$ cat src/rtl/if_fetch_buf_pkg.sv
// Shared defaults and entry type for the instruction fetch buffer.
// Widths here are the defaults; if_fetch_buf rebuilds the entry type from its own parameters.
package if_fetch_buf_pkg;

    localparam int unsigned ADDR_W_DEF = 16;
    localparam int unsigned INST_W_DEF = 32;
    localparam int unsigned DEPTH_DEF  = 4;

    typedef struct packed {
        logic [ADDR_W_DEF-1:0] pc;
        logic [INST_W_DEF-1:0] inst;
    } fetch_entry_t;

    function automatic int unsigned cnt_w(input int unsigned depth);
        return $clog2(depth) + 1;
    endfunction

endpackage

$ cat src/rtl/if_fetch_buf_fifo.sv
// Generic synchronous FIFO: typed entries, power-of-two depth, flush to empty.
// Pointers wrap naturally; the count is one bit wider than the pointers.
module if_fifo
    import if_fetch_buf_pkg::*;
#(
    parameter type         T     = logic,
    parameter int unsigned DEPTH = DEPTH_DEF
) (
    input  logic                     clk_i,
    input  logic                     rst_ni,
    input  logic                     push_i,
    input  logic                     pop_i,
    input  logic                     flush_i,
    input  T                         wdata_i,
    output T                         rdata_o,
    output logic [$clog2(DEPTH):0]   count_o,
    output logic                     full_o,
    output logic                     empty_o
);

    localparam int unsigned PW = $clog2(DEPTH);

    T               mem_q [DEPTH];
    logic [PW-1:0]  wptr_q, wptr_d;
    logic [PW-1:0]  rptr_q, rptr_d;
    logic [PW:0]    count_q, count_d;
    logic           do_push;
    logic           do_pop;

    always_comb begin
        full_o  = (count_q == (PW+1)'(DEPTH));
        empty_o = (count_q == '0);
        do_pop  = pop_i & ~empty_o & ~flush_i;
        // A full FIFO still accepts a push when a pop frees a slot in the same cycle.
        do_push = push_i & (~full_o | do_pop) & ~flush_i;

        wptr_d  = wptr_q;
        rptr_d  = rptr_q;
        count_d = count_q;

        if (flush_i) begin
            wptr_d  = '0;
            rptr_d  = '0;
            count_d = '0;
        end else begin
            if (do_push) wptr_d = wptr_q + PW'(1);
            if (do_pop)  rptr_d = rptr_q + PW'(1);
            case ({do_push, do_pop})
                2'b10:   count_d = count_q + (PW+1)'(1);
                2'b01:   count_d = count_q - (PW+1)'(1);
                default: count_d = count_q;
            endcase
        end
    end

    always_ff @(posedge clk_i or negedge rst_ni) begin
        if (!rst_ni) begin
            wptr_q  <= '0;
            rptr_q  <= '0;
            count_q <= '0;
        end else begin
            wptr_q  <= wptr_d;
            rptr_q  <= rptr_d;
            count_q <= count_d;
        end
    end

    always_ff @(posedge clk_i or negedge rst_ni) begin
        if (!rst_ni) begin
            for (int unsigned i = 0; i < DEPTH; i++) begin
                mem_q[i] <= '0;
            end
        end else if (do_push) begin
            mem_q[wptr_q] <= wdata_i;
        end
    end

    assign rdata_o = mem_q[rptr_q];
    assign count_o = count_q;

endmodule

$ cat src/rtl/if_fetch_buf.sv
// Fetch buffer: aligns PC requests with registered ROM data and queues {pc, inst} for decode.
// Raises hold early enough that every in-flight ROM read is guaranteed a FIFO slot.
module if_fetch_buf
    import if_fetch_buf_pkg::*;
#(
    parameter int unsigned DEPTH  = DEPTH_DEF,
    parameter int unsigned ADDR_W = ADDR_W_DEF,
    parameter int unsigned INST_W = INST_W_DEF
) (
    input  logic              clk,
    input  logic              rst,
    input  logic              ce,
    input  logic [ADDR_W-1:0] pc,
    input  logic [INST_W-1:0] inst,
    input  logic              flush,
    output logic              hold,
    output logic              out_valid,
    output logic [ADDR_W-1:0] out_pc,
    output logic [INST_W-1:0] out_inst,
    input  logic              out_ready,
    output logic              ovf
);

    localparam int unsigned CW = cnt_w(DEPTH);

    typedef struct packed {
        logic [ADDR_W-1:0] pc;
        logic [INST_W-1:0] inst;
    } entry_t;

    logic              ce_q, ce_d;
    logic [ADDR_W-1:0] pc_q, pc_d;
    logic              ovf_q, ovf_d;

    logic              push;
    logic              pop;
    entry_t            wr_entry;
    entry_t            rd_entry;
    logic [CW-1:0]     count;
    logic              full;
    logic              empty;
    logic [CW:0]       occupancy;

    always_comb begin
        // Clearing the request pipe on flush squashes the read that returns next cycle.
        ce_d      = ce & ~flush;
        pc_d      = pc;
        push      = ce_q & ~flush;
        pop       = ~empty & out_ready & ~flush;
        wr_entry  = '{pc: pc_q, inst: inst};
        ovf_d     = ovf_q | (push & full & ~pop);
        occupancy = (CW+1)'(count) + (CW+1)'(ce_q);
    end

    always_ff @(posedge clk or negedge rst) begin
        if (!rst) begin
            ce_q  <= 1'b0;
            pc_q  <= '0;
            ovf_q <= 1'b0;
        end else begin
            ce_q  <= ce_d;
            pc_q  <= pc_d;
            ovf_q <= ovf_d;
        end
    end

    if_fifo #(
        .T     (entry_t),
        .DEPTH (DEPTH)
    ) u_fifo (
        .clk_i   (clk),
        .rst_ni  (rst),
        .push_i  (push),
        .pop_i   (pop),
        .flush_i (flush),
        .wdata_i (wr_entry),
        .rdata_o (rd_entry),
        .count_o (count),
        .full_o  (full),
        .empty_o (empty)
    );

    assign hold      = (occupancy >= (CW+1)'(DEPTH));
    assign out_valid = ~empty;
    assign out_pc    = rd_entry.pc;
    assign out_inst  = rd_entry.inst;
    assign ovf       = ovf_q;

endmodule

$ cat config.mk
export PLATFORM = ihp-sg13g2
export DESIGN_NAME = if_fetch_buf
export DESIGN_NICKNAME = d
export VERILOG_FILES = /design/src/rtl/if_fetch_buf_pkg.sv /design/src/rtl/if_fetch_buf_fifo.sv /design/src/rtl/if_fetch_buf.sv
export SDC_FILE = /design/constraint.sdc
export NUM_CORES = 1
export LEC_CHECK = 0
export BUFFER_PORTS_ARGS = -buffer_cell sg13g2_buf_2
export CORE_UTILIZATION = 43
export CTS_CLUSTER_SIZE = 4
export DETAILED_ROUTE_END_ITERATION = 10
export GPL_TIMING_DRIVEN = 1
export PLACE_DENSITY = 0.62
export SLEW_MARGIN = 0
export SYNTH_ARGS = -nofsm -noshare
export SYNTH_HDL_FRONTEND = slang
export SYNTH_SLANG_ARGS = --single-unit
$ cat constraint.sdc
create_clock -name clk -period 3.05 [get_ports clk]
set_input_delay 0.61 -clock clk [delete_from_list [all_inputs] [get_ports clk]]
set_output_delay 0.61 -clock clk [all_outputs]
set_load 0.01 [all_outputs]
# == Yosys cells after proc, flatten, opt, wreduce, memory -nomap -nowiden ==
# Cells that the tools add are included.
# word_totals
output_inout_bits,51
regBits,217
# classes
eq_ne,3
bitwise,18
add_sub_neg,5
reduce_logical,5
n_mux,12
n_lt_le_gt_ge,4
# ops
op,n
bitwise mux 192 bit,1
2-to-1 mux 48 bit,3
binary-select mux 48 bit (select 2 bit),1
demux 48 bit (select 2 bit),1
bitwise AND 1 bit,10
2-to-1 mux 2 bit,4
>= comparator 3 bit (second input constant),2
inverter 2 -> 3 bit,2
one-hot mux 3 bit (2 select lines),1
adder 2 x 1 -> 2 bit (second input constant),2
adder 3 x 1 -> 4 bit,1
>= comparator 4 x 3 -> 1 bit (second input constant),1
inverter 1 bit,4
nonzero test 2 bit,2
adder 3 x 1 -> 3 bit (second input constant),1
equality test 3 bit (second input constant),1
zero test 3 bit,1
less-than comparator 3 x 1 -> 1 bit (second input constant),1
2-to-1 mux 3 bit,1
nonzero test 3 bit,1
subtractor 3 x 1 -> 3 bit (second input constant),1
equality test 2 x 1 -> 1 bit (second input constant),1
equality test 2 bit (second input constant),1
OR 1 bit,2
logical AND 1 bit,1

# == Logic depth before layout (Yosys ltp) ==
# Gate-level depths: netlist of run 1.
# logic_depth
depth_word,12
ltp_mapped,8

# == Modules after synthesis ==
# A second synthesis of run 1 with hierarchy kept.
# unflattened
hier_cells,549
area_unflattened_um2,17106.1
# by_module_without_submodules
mod,n_inst,cells_each,area_each_um2
if_fifo,1,521,16133.6
if_fetch_buf,1,28,972.5

# == Least setup slack after synthesis of run 1 ==
# Ideal clock, no wire load.
# synth_path
kind,in2reg
from,input out_ready
to,register u_fifo.mem_q[118] (netlist name)
slack_ns,1.582
n_path_buf,4
path_stages,8
t_required_ns,2.928
t_arrival_ns,1.346
cell_sequence,buf_8 > nor2_1 > a21oi_2 > nand3_1 > buf_4 > buf_8 > buf_8 > mux2_1
# synth_via
elab_chain_cells,7
# synth_lines
element,line,rtl
"start, declared",if_fetch_buf.sv:20,"input logic out_ready,"
bitwise AND 1 bit (2 in series),if_fetch_buf.sv:49,pop = ~empty & out_ready & ~flush;
bitwise AND 1 bit (2 in series),if_fetch_buf_fifo.sv:33,do_pop = pop_i & ~empty_o & ~flush_i;
OR 1 bit,if_fetch_buf_fifo.sv:35,do_push = push_i & (~full_o | do_pop) & ~flush_i;
bitwise AND 1 bit (2 in series),if_fetch_buf_fifo.sv:35,
"end signal, assigned by index",if_fetch_buf_fifo.sv:74,mem_q[wptr_q] <= wdata_i;
"end, declared",if_fetch_buf_fifo.sv:23,T mem_q [DEPTH];
# No other way between the ends.
# A chain may end at the register's enable or synchronous reset.

# == Worst setup path after layout of run 1 ==
# layout_path
from,register u_fifo.rptr_q[0]
to,output out_pc[6]
# layout_via
elab_chain_cells,4
# layout_lines
element,line,rtl
"start, declared",if_fetch_buf_fifo.sv:25,"logic [PW-1:0] rptr_q, rptr_d;"
"start signal, assigned",if_fetch_buf_fifo.sv:63,rptr_q <= rptr_d;
inverter 2 -> 3 bit (not written as such),if_fetch_buf_fifo.sv:78,assign rdata_o = mem_q[rptr_q];
binary-select mux 48 bit (select 2 bit),if_fetch_buf_fifo.sv:78,
2-to-1 mux 48 bit (not written as such) (2 in series),if_fetch_buf_fifo.sv:78,
"end, declared",if_fetch_buf.sv:18,"output logic [ADDR_W-1:0] out_pc,"
# No other way between the ends. The select of a mux whose other input is x is not followed.

==> results of run 1 <==
## state kept, by name, indices dropped and copies added, names as in the netlist
name	flops
u_fifo.rptr_q	2
ce_q	1
u_fifo.count_o	3
u_fifo.mem_q	192
u_fifo.wptr_q	2
ovf	1
pc_q	16
## per-layer routing
metal   GRT usage  part of all wire  wire, µm
Metal5          0                 0         0
Metal4   0.000870            0.0045       134
Metal3      0.117              0.46     13500
Metal2      0.175              0.54     15900
## logic make-up (layout without fill, tap and decap cells)
group	Yosys count	count (layout)	synth area share
compound gates	10	10	0.00645
mux	240	240	0.310
xor+xnor	4	4	0.00338
flops	217	217	0.620
buf+inv	46	269	0.0445
simple gates	31	31	0.0164
## cell usage after synthesis (5+ instances only)
cell	n
dfrbpq_1	217
mux2_1	192
mux4_1	48
buf_4	12
buf_8	9
buf_2	8
buf_1	7
nor2_1	7
buf_16	5
inv_1	5
nand2_1	5
## cell usage in the layout (no fill, tap or decap), types with 5 or more instances in the layout
cell / instances
mux2_1: 192
buf_1: 84
inv_1: 6
buf_8: 9
nand2_1: 5
mux4_1: 48
dfrbpq_1: 217
buf_2: 111
nor2_1: 7
buf_16: 56
## worst register-to-register path: cells and delay by family, from the launching register on
kind / cells / stage delay, ps
and+or+nand+nor: 2 / 640
AOI/OAI and AO/OA: 1 / 140
buffers and inverters: 2 / 420
muxes: 1 / 160
DFF: 1 / 220
## through the flow
step                      instances  cell area, µm²
after floorplan                 548           17200
after detailed placement        704           18100
after global placement          704           18100
after global routing            771           20800
after CTS                       771           20800
final                           771           20800
## worst paths after layout
path,start,to,cells past startpoint,slack [ps]
max in group asynchronous,rst,u_fifo.mem_q[189]$_DFFE_PN0P_,5,1630
worst min register to register,ovf$_DFF_PN0_,ovf$_DFF_PN0_,1,280
min in group asynchronous,rst,u_fifo.mem_q[170]$_DFFE_PN0P_,1,540
worst max register to register,u_fifo.count_o[2]$_DFFE_PN0P_,u_fifo.mem_q[15]$_DFFE_PN0P_,6,1360
worst max-delay path,u_fifo.rptr_q[0]$_DFFE_PN0P_,out_pc[6],4,750
worst min-delay path,ovf$_DFF_PN0_,ovf$_DFF_PN0_,1,280
## report_power, final
| part | switching [mW] | internal, mW |
|---|---|---|
| logic | 0.272 | 0.468 |
| registers | 0.164 | 4.46 |
| clock network | 1.07 | 2.86 |
| total | 1.51 | 7.78 |
## cell type report
cell class	count	area (µm²)	share of cell area
clock buffers	65	2750	0.132
clock inverters	2	12.7	0.000610
inverters	5	27.2	0.00131
multi-input cells	285	5760	0.277
flip-flops and latches	217	10600	0.510
repair buffers	197	1650	0.0790
==> run_results.csv, run 1 <==
group,metric,value,unit
setup_path,end_kind,"output pin",
flow_run,maxCapViolCount,0,
floorplanning,dieHeight,235,µm
clock_tree,numCtsBuffers,64,
logic_synthesis,synth_cells,548,
timing,fin_skew,6.67,ps
global_routing,grt_antenna_before_repair,0,
placed_design,gp_congestion,0.501,
clock_tree,cts-root-buf,"buf_8",
detailed_routing,vias,5261,
detailed_routing,routed_wl,29.6,mm
pwr,power,9.29,mW
floorplanning,die_x,235,µm
floorplanning,initial_core_util,0.438,
logic_synthesis,yosys_warnings,1,
setup_path,criticalPathCategory,"reg2out",
setup_path,start_kind,"flop",
detailed_routing,drt_iter0_drc,254,
setup_path,cpPeakStageDelay,420,ps
placed_design,dp_slack,975,ps
layout,insertedDiodeCount,0,
hold_path,hp-class,"reg2reg",
detailed_routing,via_per_inst,6.82,
logic_synthesis,synth_area_leaders,"dfrbpq_1 62%, mux2_1 20%, mux4_1 11%",
timing,fmax,435,MHz
setup_path,critPathMaxFanout,8,
timing,fanout_violations,0,
setup_path,cp.buffers_inverters,3,
timing,final_hold_viol_count,0,
timing,fin_setup_tns,0,ps
floorplanning,io_pins,104,
pwr,power_leakage,1340,nW
timing,timing.hold.ws,282,ps
global_routing,grt_overflow,0,
layout,final_util,0.532,
clock_tree,post_cts_resize_count,0,
timing,setup_ws,750,ps
floorplanning,die_area,55100,µm²
timing,min_period,2300,ps
detailed_routing,ant_nets,0,
clock_tree,clk_latency,320,ps
setup_path,crit_chain,"buf_2 -> buf_1 -> mux4_1 -> buf_2",
logic_synthesis,synth.largest_area_cell,"dfrbpq_1",
setup_path,critical-path-top-cell-by-count,"buf_2",
detailed_routing,first_pass_iters,4,
setup_path,crit_family,"buffers and inverters",
floorplanning,taps,0,
logic_synthesis,ys_ff_latch,217,
timing,rsz0062_at_grt,"false",
layout,area_growth,21.4,%
logic_synthesis,synth_nets,601,
outcome,outcome,"finished clean",
pwr,irDropWorstVdd,0.00474,V
pwr,power_density,446,nW/µm²
global_routing,grt_pass1_vias,6089,
clock_tree,path_clk_slew,20,ps
clock_tree,clk_path_buf_depth,3,
global_routing,grt_pass1_wl,45.6,mm
clock_tree,clock_sinks,217,
detailed_routing,routedWlPerCell,38.4,µm
timing,relSlewSlack,0.775,
logic_synthesis,ys_seq_area_frac,0.620,
floorplanning,core-area,39200,µm²
clock_tree,postCtsHoldBufs,0,
logic_synthesis,synth_cell_types,29,
layout,finalNetCount,823,
floorplanning,rows,52,
setup_path,crit_slowest_cell,"buf_1",
placed_design,dp_hpwl,21.5,mm
logic_synthesis,avgSynthCellArea,31.3,µm²
global_routing,grt_usage,0.0718,
timing,finalMaxSlewViolations,0,
clock_tree,cts_setup_buffers,0,
placed_design,io_buffers,103,
setup_path,required,2440,ps
setup_path,cp.arrival,1690,ps
layout,nFillCells,1943,
logic_synthesis,synth_top_area_share,0.620,
timing,period_share,0.754,
clock_tree,htree_num_levels,3,
timing,setup_violations,0,
timing,max_slew.worst_pin.slew,565,ps
logic_synthesis,netlist_area,17200,µm²
detailed_routing,drc_errors,0,
clock_tree,tritoncts,"built",
global_routing,grt_max_degree,9,
logic_synthesis,yosys_most_used_dff,"dfrbpq_1",
layout,drive_above_1_share,0.235,
Power figures use the tool's default switching activity.
==> run 2, diff against run 1 <==
--- a/config.mk
+++ b/config.mk
@@ -10,7 +10,7 @@
 export CTS_CLUSTER_SIZE = 4
 export DETAILED_ROUTE_END_ITERATION = 10
 export GPL_TIMING_DRIVEN = 1
-export PLACE_DENSITY = 0.62
+export PLACE_DENSITY = 0.65
 export SLEW_MARGIN = 0
 export SYNTH_ARGS = -nofsm -noshare
 export SYNTH_HDL_FRONTEND = slang
==> constraint.sdc (replaced) <==
create_clock -name clk -period 1.9 [get_ports clk]
set_input_delay 0.38 -clock clk [delete_from_list [all_inputs] [get_ports clk]]
set_output_delay 0.38 -clock clk [all_outputs]
set_load 0.01 [all_outputs]
==> run 2 against run 1 <==
Against the previous run:
- critical endpoint is now out_pc[7]
- critical path type unchanged
- clock-buffer cell count did not move
- total power rose by 61%
- non-clock buffer count increased by 3
- die area stayed put
==> run_results.csv, run 2 (synthesis gave the netlist of run 1 again) <==
group,metric,value,unit
pwr,irDropWorstVdd,0.00871,V
detailed_routing,routedWlPerCell,37.8,µm
global_routing,grt_pass1_wl,45.4,mm
timing,fin_setup_tns,0,ps
global_routing,grt_usage,0.0710,
outcome,outcome,"finished clean",
layout,layout_commonest_cell,"dfrbpq_1",
pwr,power_leakage,1340,nW
timing,fmax,567,MHz
floorplanning,taps,0,
global_routing,grt_antenna_before_repair,0,
detailed_routing,first_pass_iters,4,
setup_path,r2r-start,"u_fifo.count_o[2]$_DFFE_PN0P_",
floorplanning,die_area,55100,µm²
flow_run,maxCapViolCount,0,
setup_path,critPathMaxFanout,8,
floorplanning,initial_core_util,0.438,
clock_tree,path_clk_slew,20,ps
floorplanning,rows,52,
placed_design,dp_slack,243,ps
clock_tree,numCtsBuffers,64,
detailed_routing,ant_nets,0,
setup_path,rrSetupSlack,430,ps
placed_design,place_area,18100,µm²
global_routing,grt_overflow,0,
layout,insertedDiodeCount,0,
clock_tree,clk_latency,320,ps
clock_tree,htree_num_levels,3,
timing,finalMaxSlewViolations,0,
placed_design,io_buffers,103,
timing,setup_ws,137,ps
setup_path,start_kind,"flop",
detailed_routing,via_per_inst,6.86,
clock_tree,tritoncts,"built",
layout,largest_reg_flops,192,
timing,rsz0062_at_grt,"false",
timing,min_period,1760,ps
floorplanning,core-area,39200,µm²
setup_path,cp.arrival,1380,ps
timing,period_share,0.928,
timing,relSlewSlack,0.880,
pwr,power_density,714,nW/µm²
hold_path,hp-class,"in2reg",
clock_tree,clock_sinks,217,
clock_tree,postCtsHoldBufs,0,
detailed_routing,vias,5307,
layout,nFillCells,1933,
layout,finalNetCount,826,
detailed_routing,drt_iter0_drc,216,
global_routing,grt_max_degree,9,
setup_path,reg2reg_to,"u_fifo.mem_q[168]$_DFFE_PN0P_",
layout,largest-register,"u_fifo.mem_q",
setup_path,setup.worst_path.end,"out_pc[7]",
timing,final_hold_viol_count,0,
layout,fin_area,20900,µm²
detailed_routing,routed_wl,29.3,mm
timing,fanout_violations,0,
setup_path,end_kind,"output pin",
floorplanning,io_pins,104,
clock_tree,cts_setup_buffers,0,
layout,drive_above_1_share,0.252,
detailed_routing,drc_errors,0,
setup_path,required,1520,ps
clock_tree,cts-root-buf,"buf_8",
setup_path,crit_start,"u_fifo.rptr_q[0]$_DFFE_PN0P_",
clock_tree,post_cts_resize_count,0,
layout,area_growth,21.9,%
setup_path,criticalPathCategory,"reg2out",
setup_path,reg2reg_depth,6,
floorplanning,die_x,235,µm
floorplanning,dieHeight,235,µm
placed_design,gp_congestion,0.517,
placed_design,dp_hpwl,21.4,mm
layout,layout_common_cells,"217 x dfrbpq_1, 192 x mux2_1, 121 x buf_2, 73 x buf_1, 56 x buf_16",
global_routing,grt_pass1_vias,6191,
timing,fin_skew,12.6,ps
timing,max_slew.worst_pin.slew,302,ps
clock_tree,clk_path_buf_depth,3,
timing,setup_violations,0,
## run 2: changes by cell type in the layout (fill, tap and decap cells not counted), sizes merged
cell  previous run  this run
buf            262       265
## run 2: routing by layer
| metal | global-route usage | routed length [µm] | vias up |
|---|---|---|---|
| Metal1 | - | - | 2728 |
| Metal2 | 0.171 | 15600 | 2540 |
| Metal3 | 0.118 | 13500 | 39 |
| Metal4 | 0 | 243 | 0 |
| Metal5 | 0 | 0 | - |
## run 2: cell type report
cell class | instances | area [µm²] | area share
clock buffers | 65 | 2750 | 0.132
flip-flops and latches | 217 | 10600 | 0.508
repair buffers | 200 | 1720 | 0.0824
inverters | 5 | 27.2 | 0.00130
clock inverters | 2 | 12.7 | 0.000607
multi-input cells | 285 | 5760 | 0.276
## run 2: worst max-delay path: stages (launching register included)
cell	delay, ps
dfrbpq_1	180
buf_2	190
buf_1	260
mux4_1	320
buf_2	100
## run 2: how the worst min path moves through the flow
stage          slack, ps          start                end  cells past startpoint
4_1_cts              120          pc[6]  pc_q[6]$_DFF_PN0_                      1
6_report             140          pc[6]  pc_q[6]$_DFF_PN0_                      1
5_1_grt              100          pc[6]  pc_q[6]$_DFF_PN0_                      1
3_3_place_gp         280  ovf$_DFF_PN0_      ovf$_DFF_PN0_                      1
2_1_floorplan        290  ovf$_DFF_PN0_      ovf$_DFF_PN0_                      1
3_5_place_dp         280  ovf$_DFF_PN0_      ovf$_DFF_PN0_                      1
## run 2: through the flow
stage	power, mW	utilization	hold WS, ps	instances
floorplan	8.13	-	291	548
global placement	8.62	0.463	277	707
detailed placement	8.68	0.463	285	707
CTS	15.0	0.534	118	774
global route	15.3	0.534	104	774
finish	14.9	0.534	145	774
## run 2: report_power, final
group	switching (mW)	total, mW	internal (mW)
logic	0.442	1.20	0.757
registers	0.260	7.42	7.16
clock network	1.72	6.31	4.59
total	2.42	14.9	12.5
==> run 3, diff against run 2 <==
--- a/config.mk
+++ b/config.mk
@@ -6,11 +6,12 @@
 export NUM_CORES = 1
 export LEC_CHECK = 0
 export BUFFER_PORTS_ARGS = -buffer_cell sg13g2_buf_2
-export CORE_UTILIZATION = 43
+export CORE_UTILIZATION = 35
 export CTS_CLUSTER_SIZE = 4
 export DETAILED_ROUTE_END_ITERATION = 10
 export GPL_TIMING_DRIVEN = 1
-export PLACE_DENSITY = 0.65
+export PLACE_DENSITY = 0.54
+export REMOVE_ABC_BUFFERS = 1
 export SLEW_MARGIN = 0
 export SYNTH_ARGS = -nofsm -noshare
 export SYNTH_HDL_FRONTEND = slang
==> run 3 against run 2 <==
Against the previous run:
- sequential share of layout area is 0.17 points lower
- total power grew 0.25%
- cell area rose by 0.33%
- critical path type unchanged
==> run_results.csv, run 3 (synthesis gave the netlist of run 1 again) <==
group,metric,value,unit
global_routing,grt_antenna_before_repair,0,
detailed_routing,first_pass_iters,4,
detailed_routing,routed_wl,31.5,mm
global_routing,grt_pass1_vias,6106,
detailed_routing,routedWlPerCell,40.4,µm
setup_path,crit_chain,"buf_8 -> buf_2 -> mux4_1 -> buf_2",
floorplanning,io_pins,104,
placed_design,gp_congestion,0.495,
timing,rsz0062_at_grt,"false",
timing,finalMaxSlewViolations,0,
setup_path,start_kind,"flop",
timing,timing.hold.ws,140,ps
clock_tree,cts-root-buf,"buf_8",
layout,final_cell_count_no_fill,780,
global_routing,grt_max_degree,9,
global_routing,grt_usage,0.0642,
setup_path,crit_slowest_cell,"dfrbpq_1",
setup_path,critical-path-top-cell-by-count,"buf_2",
timing,min_period,1780,ps
timing,relSlewSlack,0.869,
timing,fmax,562,MHz
clock_tree,clk_path_buf_depth,3,
layout,insertedDiodeCount,0,
hold_path,hp-class,"in2reg",
clock_tree,clk_latency,330,ps
placed_design,place_inst,713,
clock_tree,clock_sinks,217,
layout,drive_above_1_share,0.247,
layout,largest_reg_flops,192,
floorplanning,initial_core_util,0.354,
layout,layout_commonest_cell,"dfrbpq_1",
clock_tree,path_clk_slew,20,ps
detailed_routing,drc_errors,0,
layout,area_growth,22.3,%
setup_path,cpPeakStageDelay,320,ps
setup_path,critPathMaxFanout,7,
layout,layout_common_cells,"217 x dfrbpq_1, 192 x mux2_1, 117 x buf_2, 81 x buf_1, 56 x buf_16",
clock_tree,cts_setup_buffers,0,
timing,setup_violations,0,
timing,fin_setup_tns,0,ps
floorplanning,die_area,65700,µm²
setup_path,required,1520,ps
placed_design,io_buffers,103,
layout,finalNetCount,832,
pwr,power_leakage,1900,nW
detailed_routing,vias,5336,
floorplanning,core-area,48400,µm²
clock_tree,postCtsHoldBufs,0,
detailed_routing,drt_iter0_drc,140,
floorplanning,rows,58,
layout,largest-register,"u_fifo.mem_q",
floorplanning,die_x,256,µm
timing,final_hold_viol_count,0,
floorplanning,dieHeight,256,µm
detailed_routing,ant_nets,0,
global_routing,grt_overflow,0,
detailed_routing,via_per_inst,6.84,
floorplanning,taps,0,
setup_path,criticalPathCategory,"reg2out",
flow_run,maxCapViolCount,0,
outcome,outcome,"finished clean",
timing,fin_skew,10.4,ps
setup_path,cp.arrival,1400,ps
clock_tree,htree_num_levels,3,
timing,fanout_violations,0,
placed_design,dp_hpwl,23.3,mm
layout,final_util,0.433,
pwr,power_density,713,nW/µm²
global_routing,grt_pass1_wl,48.1,mm
setup_path,end_kind,"output pin",
clock_tree,numCtsBuffers,64,
clock_tree,tritoncts,"built",
pwr,power,15.0,mW
timing,max_slew.worst_pin.slew,329,ps
pwr,irDropWorstVdd,0.00506,V
timing,period_share,0.937,
==> run 3: layout make-up <==
cell class | instances | area (µm²)
clock buffers | 65 | 2750
clock inverters | 2 | 12.7
fillers | 2682 | 27400
inverters | 5 | 27.2
multi-input cells | 285 | 5760
flip-flops and latches | 217 | 10600
repair buffers | 206 | 1790
==> run 3: final timing paths <==
| kind | from | end | slack, ps | cells past startpoint |
|---|---|---|---|---|
| max | u_fifo.rptr_q[0]$_DFFE_PN0P_ | out_inst[14] | 120 | 4 |
| min | pc[1] | pc_q[1]$_DFF_PN0_ | 140 | 1 |
| max reg2reg | u_fifo.count_o[2]$_DFFE_PN0P_ | u_fifo.mem_q[174]$_DFFE_PN0P_ | 460 | 6 |
| min reg2reg | ovf$_DFF_PN0_ | ovf$_DFF_PN0_ | 290 | 1 |
| max in group asynchronous | rst | u_fifo.mem_q[69]$_DFFE_PN0P_ | 940 | 4 |
| min in group asynchronous | rst | u_fifo.wptr_q[1]$_DFFE_PN0P_ | 340 | 1 |
==> run 3: stage by stage <==
step                setup slack, ps  instance area [µm²]
finish                          119                21000
global route                   17.6                21000
CTS                            81.4                21000
detailed placement              268                18200
global placement                307                18200
floorplan                     -1160                16400
==> run 3: report_power, final <==
part | internal [mW] | total, mW | switching [mW]
Clock | 4.59 | 6.34 | 1.75
Sequential | 7.16 | 7.42 | 0.266
Combinational | 0.759 | 1.20 | 0.442
Total | 12.5 | 15.0 | 2.46
==> run 3: routing by layer <==
layer / vias up / part of all wire / track usage / wire, µm
Metal4: 0 / 0.0037 / 0.0000660 / 118
Metal3: 32 / 0.48 / 0.111 / 15000
Metal5: - / 0 / 0 / 0
Metal2: 2568 / 0.52 / 0.149 / 16400
Metal1: 2736 / - / - / -
==> run 3: repair_timing <==
action / 4_1_cts / 5_1_grt
endpoints found under the hold margin: 0 / 0
gates resized for setup: 0 / 2
setup endpoints to repair: 0 / 7
==> run 3: worst max-delay path: cells and delay by family, from the launching register on <==
family                 cells  cell delay (ps)
DFF                        1              320
buffers and inverters      3              460
muxes                      1              290
